[src/rtl/amns_mm_sequencer.sv]
// ---------------------------------------------------------------------------
// amns_mm_sequencer
//
// Top-level operation sequencer for the AMNS modular multiplier. A host start
// request launches one full operation: operand load (POLY_memory_control),
// multiplication (multiplier core), then result store (POLY_memory_control).
// The single BRAM port belongs to the host while the sequencer is idle and to
// POLY_memory_control while an operation is running.
//
// State table:
//   state   | meaning
//   IDLE    | host owns BRAM, waiting for start_i
//   LOAD    | operand load running, waiting for load_done_i
//   COMPUTE | multiplier running, waiting for mult_done_i
//   STORE   | result store running, waiting for store_done_i
//   DONE    | one-cycle completion, done_o high, start_i ignored
//
// Ports:
//   clock_i, reset_i             clock, synchronous active-high reset
//   start_i                      host request to run one multiplication
//   busy_o, done_o               operation in progress / completion pulse
//   host_we_i, host_addr_i       host BRAM access
//   ctrl_BRAM_we_i/addr_i        BRAM access from POLY_memory_control
//   BRAM_we_o, BRAM_addr_o       muxed BRAM port (combinational)
//   load/mult/store_start_o      one-cycle start pulses to the sub-blocks
//   load/mult/store_done_i       completion strobes from the sub-blocks
//   host_conflict_o              sticky: host wrote while busy
//   cycle_count_o                saturating latency of LOAD+COMPUTE+STORE
// ---------------------------------------------------------------------------
module amns_mm_sequencer #(
    parameter int WORD_WIDTH      = 17,
    parameter int N               = 5,
    parameter int S               = 4,
    parameter int CYCLE_CNT_WIDTH = 16,
    localparam int ADDR_LEN       = $clog2(4*N*S+N)+1
) (
    input  logic                       clock_i,
    input  logic                       reset_i,
    input  logic                       start_i,
    output logic                       busy_o,
    output logic                       done_o,
    input  logic                       host_we_i,
    input  logic [ADDR_LEN-1:0]        host_addr_i,
    input  logic                       ctrl_BRAM_we_i,
    input  logic [ADDR_LEN-1:0]        ctrl_BRAM_addr_i,
    output logic                       BRAM_we_o,
    output logic [ADDR_LEN-1:0]        BRAM_addr_o,
    output logic                       load_start_o,
    input  logic                       load_done_i,
    output logic                       mult_start_o,
    input  logic                       mult_done_i,
    output logic                       store_start_o,
    input  logic                       store_done_i,
    output logic                       host_conflict_o,
    output logic [CYCLE_CNT_WIDTH-1:0] cycle_count_o
);

    // WORD_WIDTH is only carried through the hierarchy; reject nonsense values.
    if (WORD_WIDTH < 1 || CYCLE_CNT_WIDTH < 1) begin : g_param_check
        $error("amns_mm_sequencer: WORD_WIDTH and CYCLE_CNT_WIDTH must be >= 1");
    end

    typedef enum logic [2:0] {
        IDLE    = 3'd0,
        LOAD    = 3'd1,
        COMPUTE = 3'd2,
        STORE   = 3'd3,
        DONE    = 3'd4
    } state_t;

    state_t                     state_q;
    logic                       busy_q;
    logic                       done_q;
    logic                       load_start_q;
    logic                       mult_start_q;
    logic                       store_start_q;
    logic                       conflict_q;
    logic [CYCLE_CNT_WIDTH-1:0] cycle_cnt_q;
    logic [CYCLE_CNT_WIDTH-1:0] cycle_cnt_d;
    logic                       in_op;

    assign in_op = (state_q == LOAD) || (state_q == COMPUTE) || (state_q == STORE);

    // Saturating increment: the counter sticks at all-ones instead of wrapping.
    always_comb begin
        cycle_cnt_d = cycle_cnt_q;
        if (in_op && (cycle_cnt_q != '1)) begin
            cycle_cnt_d = cycle_cnt_q + 1'b1;
        end
    end

    always_ff @(posedge clock_i) begin
        if (reset_i) begin
            state_q       <= IDLE;
            busy_q        <= 1'b0;
            done_q        <= 1'b0;
            load_start_q  <= 1'b0;
            mult_start_q  <= 1'b0;
            store_start_q <= 1'b0;
            conflict_q    <= 1'b0;
            cycle_cnt_q   <= '0;
        end else begin
            load_start_q  <= 1'b0;
            mult_start_q  <= 1'b0;
            store_start_q <= 1'b0;
            done_q        <= 1'b0;
            cycle_cnt_q   <= cycle_cnt_d;

            // busy_q is low in IDLE, so this never races the clear on start.
            if (busy_q && host_we_i) begin
                conflict_q <= 1'b1;
            end

            case (state_q)
                IDLE: begin
                    if (start_i) begin
                        state_q      <= LOAD;
                        load_start_q <= 1'b1;
                        busy_q       <= 1'b1;
                        cycle_cnt_q  <= '0;
                        conflict_q   <= 1'b0;
                    end
                end
                LOAD: begin
                    if (load_done_i) begin
                        state_q      <= COMPUTE;
                        mult_start_q <= 1'b1;
                    end
                end
                COMPUTE: begin
                    if (mult_done_i) begin
                        state_q       <= STORE;
                        store_start_q <= 1'b1;
                    end
                end
                STORE: begin
                    if (store_done_i) begin
                        state_q <= DONE;
                        done_q  <= 1'b1;
                        busy_q  <= 1'b0;
                    end
                end
                DONE: begin
                    state_q <= IDLE;
                end
                default: begin
                    state_q <= IDLE;
                    busy_q  <= 1'b0;
                end
            endcase
        end
    end

    // Host traffic outside IDLE/DONE never reaches the BRAM.
    always_comb begin
        BRAM_we_o   = ctrl_BRAM_we_i;
        BRAM_addr_o = ctrl_BRAM_addr_i;
        if ((state_q == IDLE) || (state_q == DONE)) begin
            BRAM_we_o   = host_we_i;
            BRAM_addr_o = host_addr_i;
        end
    end

    assign busy_o          = busy_q;
    assign done_o          = done_q;
    assign load_start_o    = load_start_q;
    assign mult_start_o    = mult_start_q;
    assign store_start_o   = store_start_q;
    assign host_conflict_o = conflict_q;
    assign cycle_count_o   = cycle_cnt_q;

endmodule

[config.mk]
export PLATFORM = asap7
export DESIGN_NAME = amns_mm_sequencer
export DESIGN_NICKNAME = d
export VERILOG_FILES = /design/src/rtl/amns_mm_sequencer.sv
export SDC_FILE = /design/constraint.sdc
export NUM_CORES = 1
export LEC_CHECK = 0
export BUFFER_PORTS_ARGS = -buffer_cell BUFx3_ASAP7_75t_R
export CAP_MARGIN = 10
export CORE_MARGIN = 2.5
export CORE_UTILIZATION = 54
export CORNER = WC
export DETAILED_ROUTE_END_ITERATION = 8
export HOLD_SLACK_MARGIN = 10.0
export PLACE_DENSITY = 0.83
export SYNTH_ARGS = -nofsm -noshare
export SYNTH_HDL_FRONTEND = slang
export SYNTH_SLANG_ARGS = --single-unit
[constraint.sdc]
# times in ps, capacitances in fF
create_clock -name clock_i -period 690 [get_ports clock_i]
set_input_delay 69 -clock clock_i [delete_from_list [all_inputs] [get_ports clock_i]]
set_output_delay 69 -clock clock_i [all_outputs]
set_load 1 [all_outputs]
==> metrics.yaml, run 1 <==
pwr:
  pwr-share-clk: 0.275
  cellPowerDensity_nw_per_um2: 3660
  fin_total_pwr_uw: 93.4
  power.leakage_uw: 0.349
  pwr-share-comb: 0.304
  switching_share: 0.272
  cell_int_power_uw: 67.6
  power.switching_uw: 25.4
  ir_worst_vdd_uv: 1950
  power.sequential.fraction: 0.421
clocking:
  cts.clk_slew.worst_paths_ps: 67
  cts_sinks: 25
  post-cts-setup-buffer-count: 0
  cts_max_level: 1
  cts_tree: "built"
  post_cts_hold_buffer_count: 1
  clkLatencyLatePin_ps: 77
  postCtsResizedCells: 0
  cts_buffer_depth: 2
  clock_tree.root_cell: "BUFx2"
  cts_inserted_buffers: 3
timing:
  worst_clock_skew_ps: 9.30
  worstMarginPinSlew_ps: 183
  setup-violations-final: 0
  relSlewSlack: 0.427
  period_share: 0.703
  rsz_0062_raised_after_global_routing: "false"
  max_freq_ghz: 2.06
  timing_hold_violations_final: 0
  fin_worst_hold_slack_ps: 15.1
  period_needed_ps: 485
  fin_setup_tns_ps: 0
  timing.final.max_slew_violations: 0
worst_setup_path:
  cp.required_ps: 621
  worstRegToRegCells: 5
  timing_worst_setup_path_type: "flop to output port"
  critical_path.endpoint_type: "output port"
  worst_setup_sp_type: "flop"
  critical_path_peak_fanout: 16
  crit_arrival_ps: 416
  ff2ff_setup_slack_ps: 219
  critical_path.reg2reg.endpoint: "cycle_count_o[14]$_SDFF_PP0_"
  worst_r2r_startpoint: "state_q[1]$_SDFFE_PP0P_"
routing:
  remaining_antenna_violation_count: 0
  drt_pass1_iterations: 2
  vias: 1627
  route.m4.wl_um: 51
  drtIter0Drc: 72
  wl_um: 481
  drt-vias-per-instance: 6.36
  post_drt_wl_per_cell_um: 1.88
  wl_m2_um: 140
  route.detailed.drc: 0
  m3_wirelength_um: 238
floorplanning:
  die_area_um2: 122
  core-area_um2: 33.7
  initial_core_util: 0.582
  fp-row-count: 21
  die_width_um: 11.0
  die_height_um: 11.0
  top_level_ports: 55
yosys:
  synth.net_count: 187
  synth-compound-area-share: 0.202
  yosys_cell_types: 29
  syn_area_per_cell_um2: 0.120
  synthXorXnorAreaFrac: 0.00893
  synth_area_um2: 19.6
  post_synth_most_frequent_cells: "INVx1, DFFHQNx1, AND3x1, AO21x1, OR4x1"
  synth_comb_area_leader: "simple AND/OR/NAND/NOR gates"
  postSynthRegisterBits: 25
  ys_seq_area_frac: 0.372
  postSynth.asyncResetShare: 0
  syn-instance-count: 163
  ys_top_cells_by_area: "DFFHQNx1, AND3x1, AO21x1"
  adder_cell_fraction_of_synth_area: 0
  yosysWarningCount: 1
  post_synth_and_or_nand_nor_area_fraction: 0.321
  yosysMostFrequentCell: "INVx1"
  yosys.area.top_type: "DFFHQNx1"
  synthFlopType: "DFFHQNx1"
  post-synth-top-area-fraction: 0.372
final_layout:
  layout-drive-gt1-share: 0.393
  fillers: 204
  final_stage_net_count: 239
  finalCoreUtilization: 0.758
  n_antenna_cell: 0
  syn2layout_area_growth_pct: 30.4
placed_design:
  dp_hpwl_um: 414
  gp_congestion: 0.484
  port_buffers: 54
job:
  drv_cap: 0
grt:
  overall_routing_resource_usage: 0.0468
  grt_pass1_wl_um: 747
  grt_max_degree: 18
  grt_remaining_overflow: 0
  first_global_vias: 1621
hold_path:
  hold_start: "store_done_i"
  min_path_type: "input pin to flop"
  hold_depth: 2
  min_to: "done_o$_SDFF_PP0_"
outcome:
  outcome: "finished clean"
[registers in the layout, indices dropped and copies added (netlist names)]
signal           cells
cycle_count_o       16
state_q              3
busy_o               1
done_o               1
host_conflict_o      1
load_start_o         1
mult_start_o         1
store_start_o        1
[worst max path at each step]
stage,slack (ps),start,depth (start not counted),to
2_1_floorplan,265,cycle_count_o[1]$_SDFF_PP0_,7,cycle_count_o[11]$_SDFF_PP0_
3_3_place_gp,234,state_q[1]$_SDFFE_PP0P_,5,cycle_count_o[14]$_SDFF_PP0_
3_5_place_dp,228,state_q[1]$_SDFFE_PP0P_,5,cycle_count_o[14]$_SDFF_PP0_
4_1_cts,206,state_q[1]$_SDFFE_PP0P_,3,BRAM_addr_o[2]
5_1_grt,187,state_q[1]$_SDFFE_PP0P_,3,BRAM_addr_o[2]
6_report,205,state_q[1]$_SDFFE_PP0P_,3,BRAM_addr_o[7]
[cells in the final DEF (no fill, tap or decap), drive strengths merged, types with 3 or more instances in the layout]
cell | netlist | layout
AND2 | 7 | 7
AND3 | 21 | 21
AND4 | 3 | 3
AO21 | 15 | 15
AOI21 | 4 | 4
BUF | 8 | 59
DFFHQN | 25 | 25
INV | 26 | 26
NAND2 | 8 | 8
NOR2 | 4 | 4
OA21 | 4 | 4
OA211 | 4 | 4
OAI21 | 7 | 7
OR2 | 4 | 4
OR3 | 6 | 6
OR4 | 11 | 11
[power by group through the flow]
stage                     Sequential (uW)  Clock [uW]  Combinational (uW)
final                                39.3        25.7                28.4
after global routing                 39.5        26.5                30.0
after detailed placement             40.7           0                28.7
after floorplan                      39.1           0                19.4
after global placement               40.6           0                28.4
after CTS                            39.3        25.6                28.8
[per-stage QoR]
step           instances  setup WS (ps)  cell area [um^2]
3_3_place_gp         251            234              24.8
4_1_cts              256            206              25.5
6_report             256            205              25.5
2_1_floorplan        163            265              19.6
5_1_grt              256            187              25.5
3_5_place_dp         251            228              24.8
[cell families after synthesis]
kind of cell,Yosys count
and+or+nand+nor,66
AOI/OAI and AO/OA,37
buffers and inverters,34
DFF,25
xor gates and xnor gates,1
[cell type report]
| type | count | area (um^2) | share of cell area |
|---|---|---|---|
| tap | 42 | 1.22 | 0.0479 |
| sequential | 25 | 7.29 | 0.285 |
| inverter | 26 | 1.14 | 0.0445 |
| multi-input combinational | 104 | 10.4 | 0.409 |
| clock buffer | 4 | 0.656 | 0.0257 |
| timing repair buffer | 55 | 4.80 | 0.188 |
[critical path: stages (launching register included)]
cell	delay (ps)
DFFHQNx1	160
NAND2x1	103
AO21x1	49
BUFx3	28
[metal layers]
metal | up-vias | track usage | share of wire
M4 | 43 | 0.0281 | 0.11
M7 | - | 0 | 0
M2 | 821 | 0.0737 | 0.29
M6 | 0 | 0 | 0
M5 | 0 | 0.0297 | 0.11
M1 | 658 | - | -
M3 | 105 | 0.0983 | 0.49
(Power assumes the default switching activity.)
==> run 2: changes to the inputs <==
--- a/config.mk
+++ b/config.mk
@@ -8,11 +8,11 @@
 export BUFFER_PORTS_ARGS = -buffer_cell BUFx3_ASAP7_75t_R
 export CAP_MARGIN = 10
 export CORE_MARGIN = 2.5
-export CORE_UTILIZATION = 54
+export CORE_UTILIZATION = 50
 export CORNER = WC
 export DETAILED_ROUTE_END_ITERATION = 8
 export HOLD_SLACK_MARGIN = 10.0
-export PLACE_DENSITY = 0.83
+export PLACE_DENSITY = 0.77
 export SYNTH_ARGS = -nofsm -noshare
 export SYNTH_HDL_FRONTEND = slang
 export SYNTH_SLANG_ARGS = --single-unit
==> constraint.sdc (replaced) <==
# times in ps, capacitances in fF
create_clock -name clock_i -period 470 [get_ports clock_i]
set_input_delay 47 -clock clock_i [delete_from_list [all_inputs] [get_ports clock_i]]
set_output_delay 47 -clock clock_i [all_outputs]
set_load 1 [all_outputs]
==> metrics.yaml, run 2 (synthesis results as in run 1) <==
clocking:
  cts.clk_slew.worst_paths_ps: 67  # about the same
  cts_buffer_depth: 2  # unchanged
  cts_max_level: 1  # unchanged
  clock_tree.root_cell: "BUFx2"  # unchanged
  cts_tree: "built"  # unchanged
  cts_sinks: 25  # unchanged
  cts_inserted_buffers: 3  # unchanged
  postCtsResizedCells: 0  # unchanged
  clkLatencyLatePin_ps: 79  # was 77 ps
pwr:
  power.leakage_uw: 0.362  # was 0.349 uW
  ir_worst_vdd_uv: 2010  # was 1950 uV
  cellPowerDensity_nw_per_um2: 5250  # was 3660 nW/um^2
routing:
  post_drt_wl_per_cell_um: 1.86  # was 1.88 um
  m3_wirelength_um: 242  # was 238 um
  route.detailed.drc: 0  # unchanged
  drt_pass1_iterations: 3  # was 2
  wl_um: 500  # was 481 um
  vias: 1634  # was 1,627
  drtIter0Drc: 42  # was 72
  route.m4.wl_um: 47  # was 51 um
  wl_m2_um: 156  # was 140 um
  remaining_antenna_violation_count: 0  # unchanged
  drt-vias-per-instance: 6.07  # was 6.36
final_layout:
  largest_register_ffs: 16  # unchanged
  syn2layout_area_growth_pct: 34.7  # was 30.4%
  final_stage_net_count: 250  # was 239
  layout-drive-gt1-share: 0.422  # was 0.393
  final_common_cell: "BUFx3"  # unchanged
  finalCoreUtilization: 0.716  # was 0.758
  n_antenna_cell: 0  # unchanged
  highest_count_cells_in_the_layout_ignoring_fill_and_taps: "BUFx3, INVx1, DFFHQNx1"  # unchanged
timing:
  finalWorstSetupSlack_ps: 31.3  # was 205 ps
  rsz_0062_raised_after_global_routing: "false"  # unchanged
  fin_setup_tns_ps: 0  # unchanged
  worstMarginPinSlew_ps: 115  # was 183 ps
  timing_hold_violations_final: 0  # unchanged
  setup-violations-final: 0  # unchanged
  fin_worst_hold_slack_ps: 16.7  # was 15.1 ps
  relSlewSlack: 0.642  # was 0.427
  timing.final.max_slew_violations: 0  # unchanged
  period_needed_ps: 439
  worst_clock_skew_ps: 10.9  # was 9.30 ps
  period_share: 0.933
  max_freq_ghz: 2.28
worst_setup_path:
  timing.critical_path.slowest_cell_delay_ps: 98  # was 160 ps
  critPathSlowestCell: "DFFHQNx1"  # unchanged
  critical_path.endpoint_type: "output port"  # unchanged
  worst_setup_sp_type: "flop"  # unchanged
  critical_path_peak_fanout: 15  # was 16
  crit_arrival_ps: 392  # was 416 ps
  timing_worst_setup_path_type: "flop to output port"  # unchanged
  path_cells: "BUFx2 > NAND2x1 > AO21x1 > BUFx3"  # was NAND2x1 > AO21x1 > BUFx3
  cp.required_ps: 423  # was 621 ps
floorplanning:
  die_area_um2: 127  # was 122 um^2
  core-area_um2: 36.9  # was 33.7 um^2
  die_height_um: 11.3  # was 11.0 um
  fp-row-count: 22  # was 21
  initial_core_util: 0.531  # was 0.582
  die_width_um: 11.3  # was 11.0 um
  top_level_ports: 55  # unchanged
hold_path:
  min_path_type: "input pin to flop"  # unchanged
grt:
  grt_remaining_overflow: 0  # unchanged
  m4_use_gr: 0.0276  # was 0.0281
  grt_max_degree: 18  # unchanged
  overall_routing_resource_usage: 0.0484  # was 0.0468
  m2_usage: 0.0783  # was 0.0737
  global_route.usage.m3: 0.100  # was 0.0983
  grt_pass1_wl_um: 778  # was 747 um
  first_global_vias: 1657  # was 1,621
  busiest_layer: "M3"  # unchanged
placed_design:
  gp_congestion: 0.498  # was 0.484
  dp_hpwl_um: 421  # was 414 um
  place_worst_setup_slack_ps: 55.0  # was 228 ps
  port_buffers: 54  # unchanged
job:
  drv_cap: 0  # unchanged
outcome:
  outcome: "finished clean"  # unchanged
==> run 2: cell count changes in the layout (fill, tap and decap cells not counted), sizes merged <==
cell and delta:
BUF +11
==> run 2: path summary, 6_finish.rpt <==
| path | startpoint | end | slack [ps] | cells after the start |
|---|---|---|---|---|
| worst min-delay path | host_we_i | host_conflict_o$_SDFF_PP0_ | 17 | 3 |
| worst max-delay path | state_q[1]$_SDFFE_PP0P_ | BRAM_addr_o[3] | 31 | 4 |
| worst min register to register | cycle_count_o[7]$_SDFF_PP0_ | cycle_count_o[7]$_SDFF_PP0_ | 90 | 1 |
| worst max register to register | cycle_count_o[4]$_SDFF_PP0_ | cycle_count_o[10]$_SDFF_PP0_ | 48 | 5 |
==> run 2: cell type report <==
type,count,area (um^2)
fill,201,10.5
multi-input combinational,104,10.4
sequential,25,7.29
timing repair buffer,66,5.60
tap,44,1.28
inverter,26,1.14
clock buffer,4,0.656
==> run 2: power breakdown <==
| part | internal, uW | leakage (uW) | total (uW) | switching (uW) |
|---|---|---|---|---|
| registers | 53.2 | 0.0644 | 54.3 | 1.05 |
| clock network | 21.9 | 0.0127 | 37.9 | 16.0 |
| logic | 25.2 | 0.285 | 46.5 | 21.0 |
| total | 100 | 0.362 | 139 | 38.0 |
==> run 2: critical path: cells and delay by family (launching register included) <==
family,cells,cell delay [ps]
simple gates,1,76
compound gates,1,49
buf+inv,2,93
flops,1,98
==> run 2: timing repair <==
action                                 in CTS  in global routing
hold buffers                                4                  2
endpoints found under the hold margin       7                  2
setup endpoints to repair                   0                  0
setup buffers                               0                  0
==> run 2: stage by stage <==
step	power, uW	cells	area, um^2
after floorplan	85.8	163	19.6
after global placement	102	259	25.3
after detailed placement	103	259	25.3
after CTS	139	267	26.3
after global routing	144	269	26.4
final	139	269	26.4
==> run 2: metal layers <==
layer | vias up | part of all wire
M1 | 680 | -
M2 | 807 | 0.31
M3 | 102 | 0.48
M4 | 45 | 0.094
M5 | 0 | 0.11
M6 | 0 | 0
M7 | - | 0
==> run 3: changes to the inputs <==
--- a/config.mk
+++ b/config.mk
@@ -5,14 +5,15 @@
 export SDC_FILE = /design/constraint.sdc
 export NUM_CORES = 1
 export LEC_CHECK = 0
+export ABC_AREA = 1
 export BUFFER_PORTS_ARGS = -buffer_cell BUFx3_ASAP7_75t_R
 export CAP_MARGIN = 10
 export CORE_MARGIN = 2.5
-export CORE_UTILIZATION = 50
+export CORE_UTILIZATION = 52
 export CORNER = WC
 export DETAILED_ROUTE_END_ITERATION = 8
 export HOLD_SLACK_MARGIN = 10.0
-export PLACE_DENSITY = 0.77
+export PLACE_DENSITY = 0.78
 export SYNTH_ARGS = -nofsm -noshare
 export SYNTH_HDL_FRONTEND = slang
 export SYNTH_SLANG_ARGS = --single-unit
==> metrics.yaml, run 3 <==
worst_setup_path:
  critPathSlowestCell: "DFFHQNx1"  # unchanged
  timing.critical_path.slowest_cell_delay_ps: 124  # was 98 ps
  timing_worst_setup_path_type: "flop to output port"  # unchanged
  path_cells: "BUFx2 > AND3x1 > AO21x1 > BUFx3"  # was BUFx2 > NAND2x1 > AO21x1 > BUFx3
  crit_arrival_ps: 356  # was 392 ps
  worst_setup_sp_type: "flop"  # unchanged
  critical_path_peak_fanout: 9  # was 15
  critical_path.endpoint_type: "output port"  # unchanged
  cp.required_ps: 423  # about the same
pwr:
  power.leakage_uw: 0.387  # was 0.362 uW
  cellPowerDensity_nw_per_um2: 6590  # was 5250 nW/um^2
  ir_worst_vdd_uv: 1910  # was 2010 uV
clocking:
  clock_tree.root_cell: "BUFx2"  # unchanged
  cts_sinks: 25  # unchanged
  post-cts-setup-buffer-count: 0  # unchanged
  cts_tree: "built"  # unchanged
  cts.clk_slew.worst_paths_ps: 62  # was 67 ps
  cts_max_level: 1  # unchanged
  cts_buffer_depth: 2  # unchanged
  clkLatencyLatePin_ps: 75  # was 79 ps
  cts_inserted_buffers: 3  # unchanged
yosys:
  syn-instance-count: 199  # was 163
  synthFlopType: "DFFHQNx1"  # unchanged
  postSynthRegisterBits: 25  # unchanged
  yosysWarningCount: 1  # unchanged
  synth-compound-area-share: 0.206  # was 0.202
  postSynth.asyncResetShare: 0  # unchanged
  synth_comb_area_leader: "simple AND/OR/NAND/NOR gates"  # unchanged
  synth.net_count: 223  # was 187
  syn_area_per_cell_um2: 0.117  # was 0.120 um^2
  post_synth_and_or_nand_nor_area_fraction: 0.383  # was 0.321
  yosys_cell_types: 25  # was 29
  post-synth-top-area-fraction: 0.313  # was 0.372
  ys_top_cells_by_area: "DFFHQNx1, AND3x1, INVx1"  # was DFFHQNx1, AND3x1, AO21x1
  yosysMostFrequentCell: "INVx1"  # unchanged
  adder_cell_fraction_of_synth_area: 0  # unchanged
  synthXorXnorAreaFrac: 0  # was 0.00893
  post_synth_most_frequent_cells: "INVx1, DFFHQNx1, AND3x1, NAND2x1, NOR2x1"  # was INVx1, DFFHQNx1, AND3x1, AO21x1, OR4x1
  ys_seq_area_frac: 0.313  # was 0.372
  yosys.area.top_type: "DFFHQNx1"  # unchanged
  synth_area_um2: 23.3  # was 19.6 um^2
timing:
  setup-violations-final: 0  # unchanged
  worstMarginPinSlew_ps: 108  # was 115 ps
  timing.final.max_slew_violations: 0  # unchanged
  relSlewSlack: 0.661  # was 0.642
  period_share: 0.857  # was 0.933
  rsz_0062_raised_after_global_routing: "false"  # unchanged
  finalWorstSetupSlack_ps: 67.2  # was 31.3 ps
  fin_setup_tns_ps: 0  # unchanged
  period_needed_ps: 403  # was 439 ps
  max_freq_ghz: 2.48  # was 2.28 GHz
  timing_hold_violations_final: 0  # unchanged
  worst_clock_skew_ps: 8.86  # was 10.9 ps
  fin_worst_hold_slack_ps: 15.4  # was 16.7 ps
final_layout:
  largest_register_ffs: 16  # unchanged
  layout-drive-gt1-share: 0.394  # was 0.422
  n_antenna_cell: 0  # unchanged
  syn2layout_area_growth_pct: 29.4  # was 34.7%
  final_common_cell: "BUFx3"  # unchanged
  final_stage_net_count: 289  # was 250
  finalCoreUtilization: 0.700  # was 0.716
  highest_count_cells_in_the_layout_ignoring_fill_and_taps: "BUFx3, INVx1, DFFHQNx1"  # unchanged
routing:
  post_drt_wl_per_cell_um: 1.57  # was 1.86 um
  route.detailed.drc: 0  # unchanged
  remaining_antenna_violation_count: 0  # unchanged
  drtIter0Drc: 18  # was 42
  drt-vias-per-instance: 5.64  # was 6.07
  drt_pass1_iterations: 2  # was 3
  wl_um: 490  # was 500 um
  vias: 1761  # was 1,634
floorplanning:
  core-area_um2: 43.0  # was 36.9 um^2
  die_width_um: 11.7  # was 11.3 um
  die_height_um: 11.7  # was 11.3 um
  fp-row-count: 24  # was 22
  initial_core_util: 0.541  # was 0.531
  die_area_um2: 137  # was 127 um^2
  top_level_ports: 55  # unchanged
outcome:
  outcome: "finished clean"  # unchanged
job:
  drv_cap: 0  # unchanged
grt:
  grt_remaining_overflow: 0  # unchanged
  grt_pass1_wl_um: 779  # was 778 um
  grt_max_degree: 14  # was 18
  first_global_vias: 1683  # was 1,657
  overall_routing_resource_usage: 0.0441  # was 0.0484
placed_design:
  place_worst_setup_slack_ps: 96.6  # was 55.0 ps
  port_buffers: 54  # unchanged
  gp_congestion: 0.507  # was 0.498
  dp_hpwl_um: 421  # about the same
hold_path:
  min_path_type: "input pin to flop"  # unchanged
run 3: cell types whose count changed in the layout (fill, tap and decap cells not counted), moves of 4 or more:
cell | previous run | this run
AOI21x1 | 4 | 14
INVx1 | 26 | 38
NAND2x1 | 8 | 18
NAND2x2 | 0 | 8
NOR2x1 | 3 | 18
NOR2x2 | 1 | 9
OA211x2 | 4 | 0
OR2x2 | 4 | 0
OR3x1 | 5 | 1
OR4x1 | 10 | 0
run 3: power breakdown:
part / internal, uW / switching (uW)
combinational: 54.2 / 58.6
clock: 6.78 / 14.5
sequential: 59.1 / 4.95
total: 120 / 78.1
run 3: path summary, 6_finish.rpt:
path	startpoint	end	slack, ps	cells after the start
setup / recovery	state_q[0]$_SDFFE_PP0P_	BRAM_we_o	67	4
setup reg to reg	state_q[0]$_SDFFE_PP0P_	cycle_count_o[6]$_SDFF_PP0_	89	7
hold reg to reg	cycle_count_o[3]$_SDFF_PP0_	cycle_count_o[3]$_SDFF_PP0_	85	1
hold / removal	store_done_i	state_q[2]$_SDFFE_PP0P_	15	3
run 3: final cells by class:
type,count,area (um^2)
sequential,25,7.29
clock buffer,4,0.292
timing repair buffer,66,5.60
multi-input combinational,129,13.7
fill,236,12.9
inverter,40,1.82
tap,48,1.40
run 3: what timing repair did:
item,4_1_cts,5_1_grt
setup endpoints to repair,0,0
endpoints found under the hold margin,9,2
resized for setup,0,0
hold buffers,7,2
run 3: logic make-up (layout without fill, tap and decap cells):
group                  Yosys count  count (layout)
AO/OA/AOI/OAI                   43              43
buffers and inverters           45             110
flip-flops                      25              25
AND/OR/NAND/NOR                 86              86
run 3: critical path, delay by kind of cell (launching register included):
kind            cells  cell delay (ps)
flops               1              124
buf+inv             2               91
simple gates        1               43
compound gates      1               25
run 3: metrics by stage:
| step | cell area (um^2) | cells | power, uW |
|---|---|---|---|
| global route | 30.1 | 312 | 208 |
| CTS | 30.0 | 310 | 200 |
| floorplan | 23.3 | 199 | 147 |
| global placement | 29.2 | 299 | 180 |
| finish | 30.1 | 312 | 198 |
| detailed placement | 29.2 | 299 | 180 |
run 3: layer usage:
metal  share of wire  wire (um)  track usage  vias up
M1                 -          -            -      753
M2              0.34        168       0.0830      883
M3              0.44        214       0.0786       82
M4             0.090         44       0.0187       43
M5              0.13         63       0.0382        0
M6                 0          0            0        0
M7                 0          0            0        -
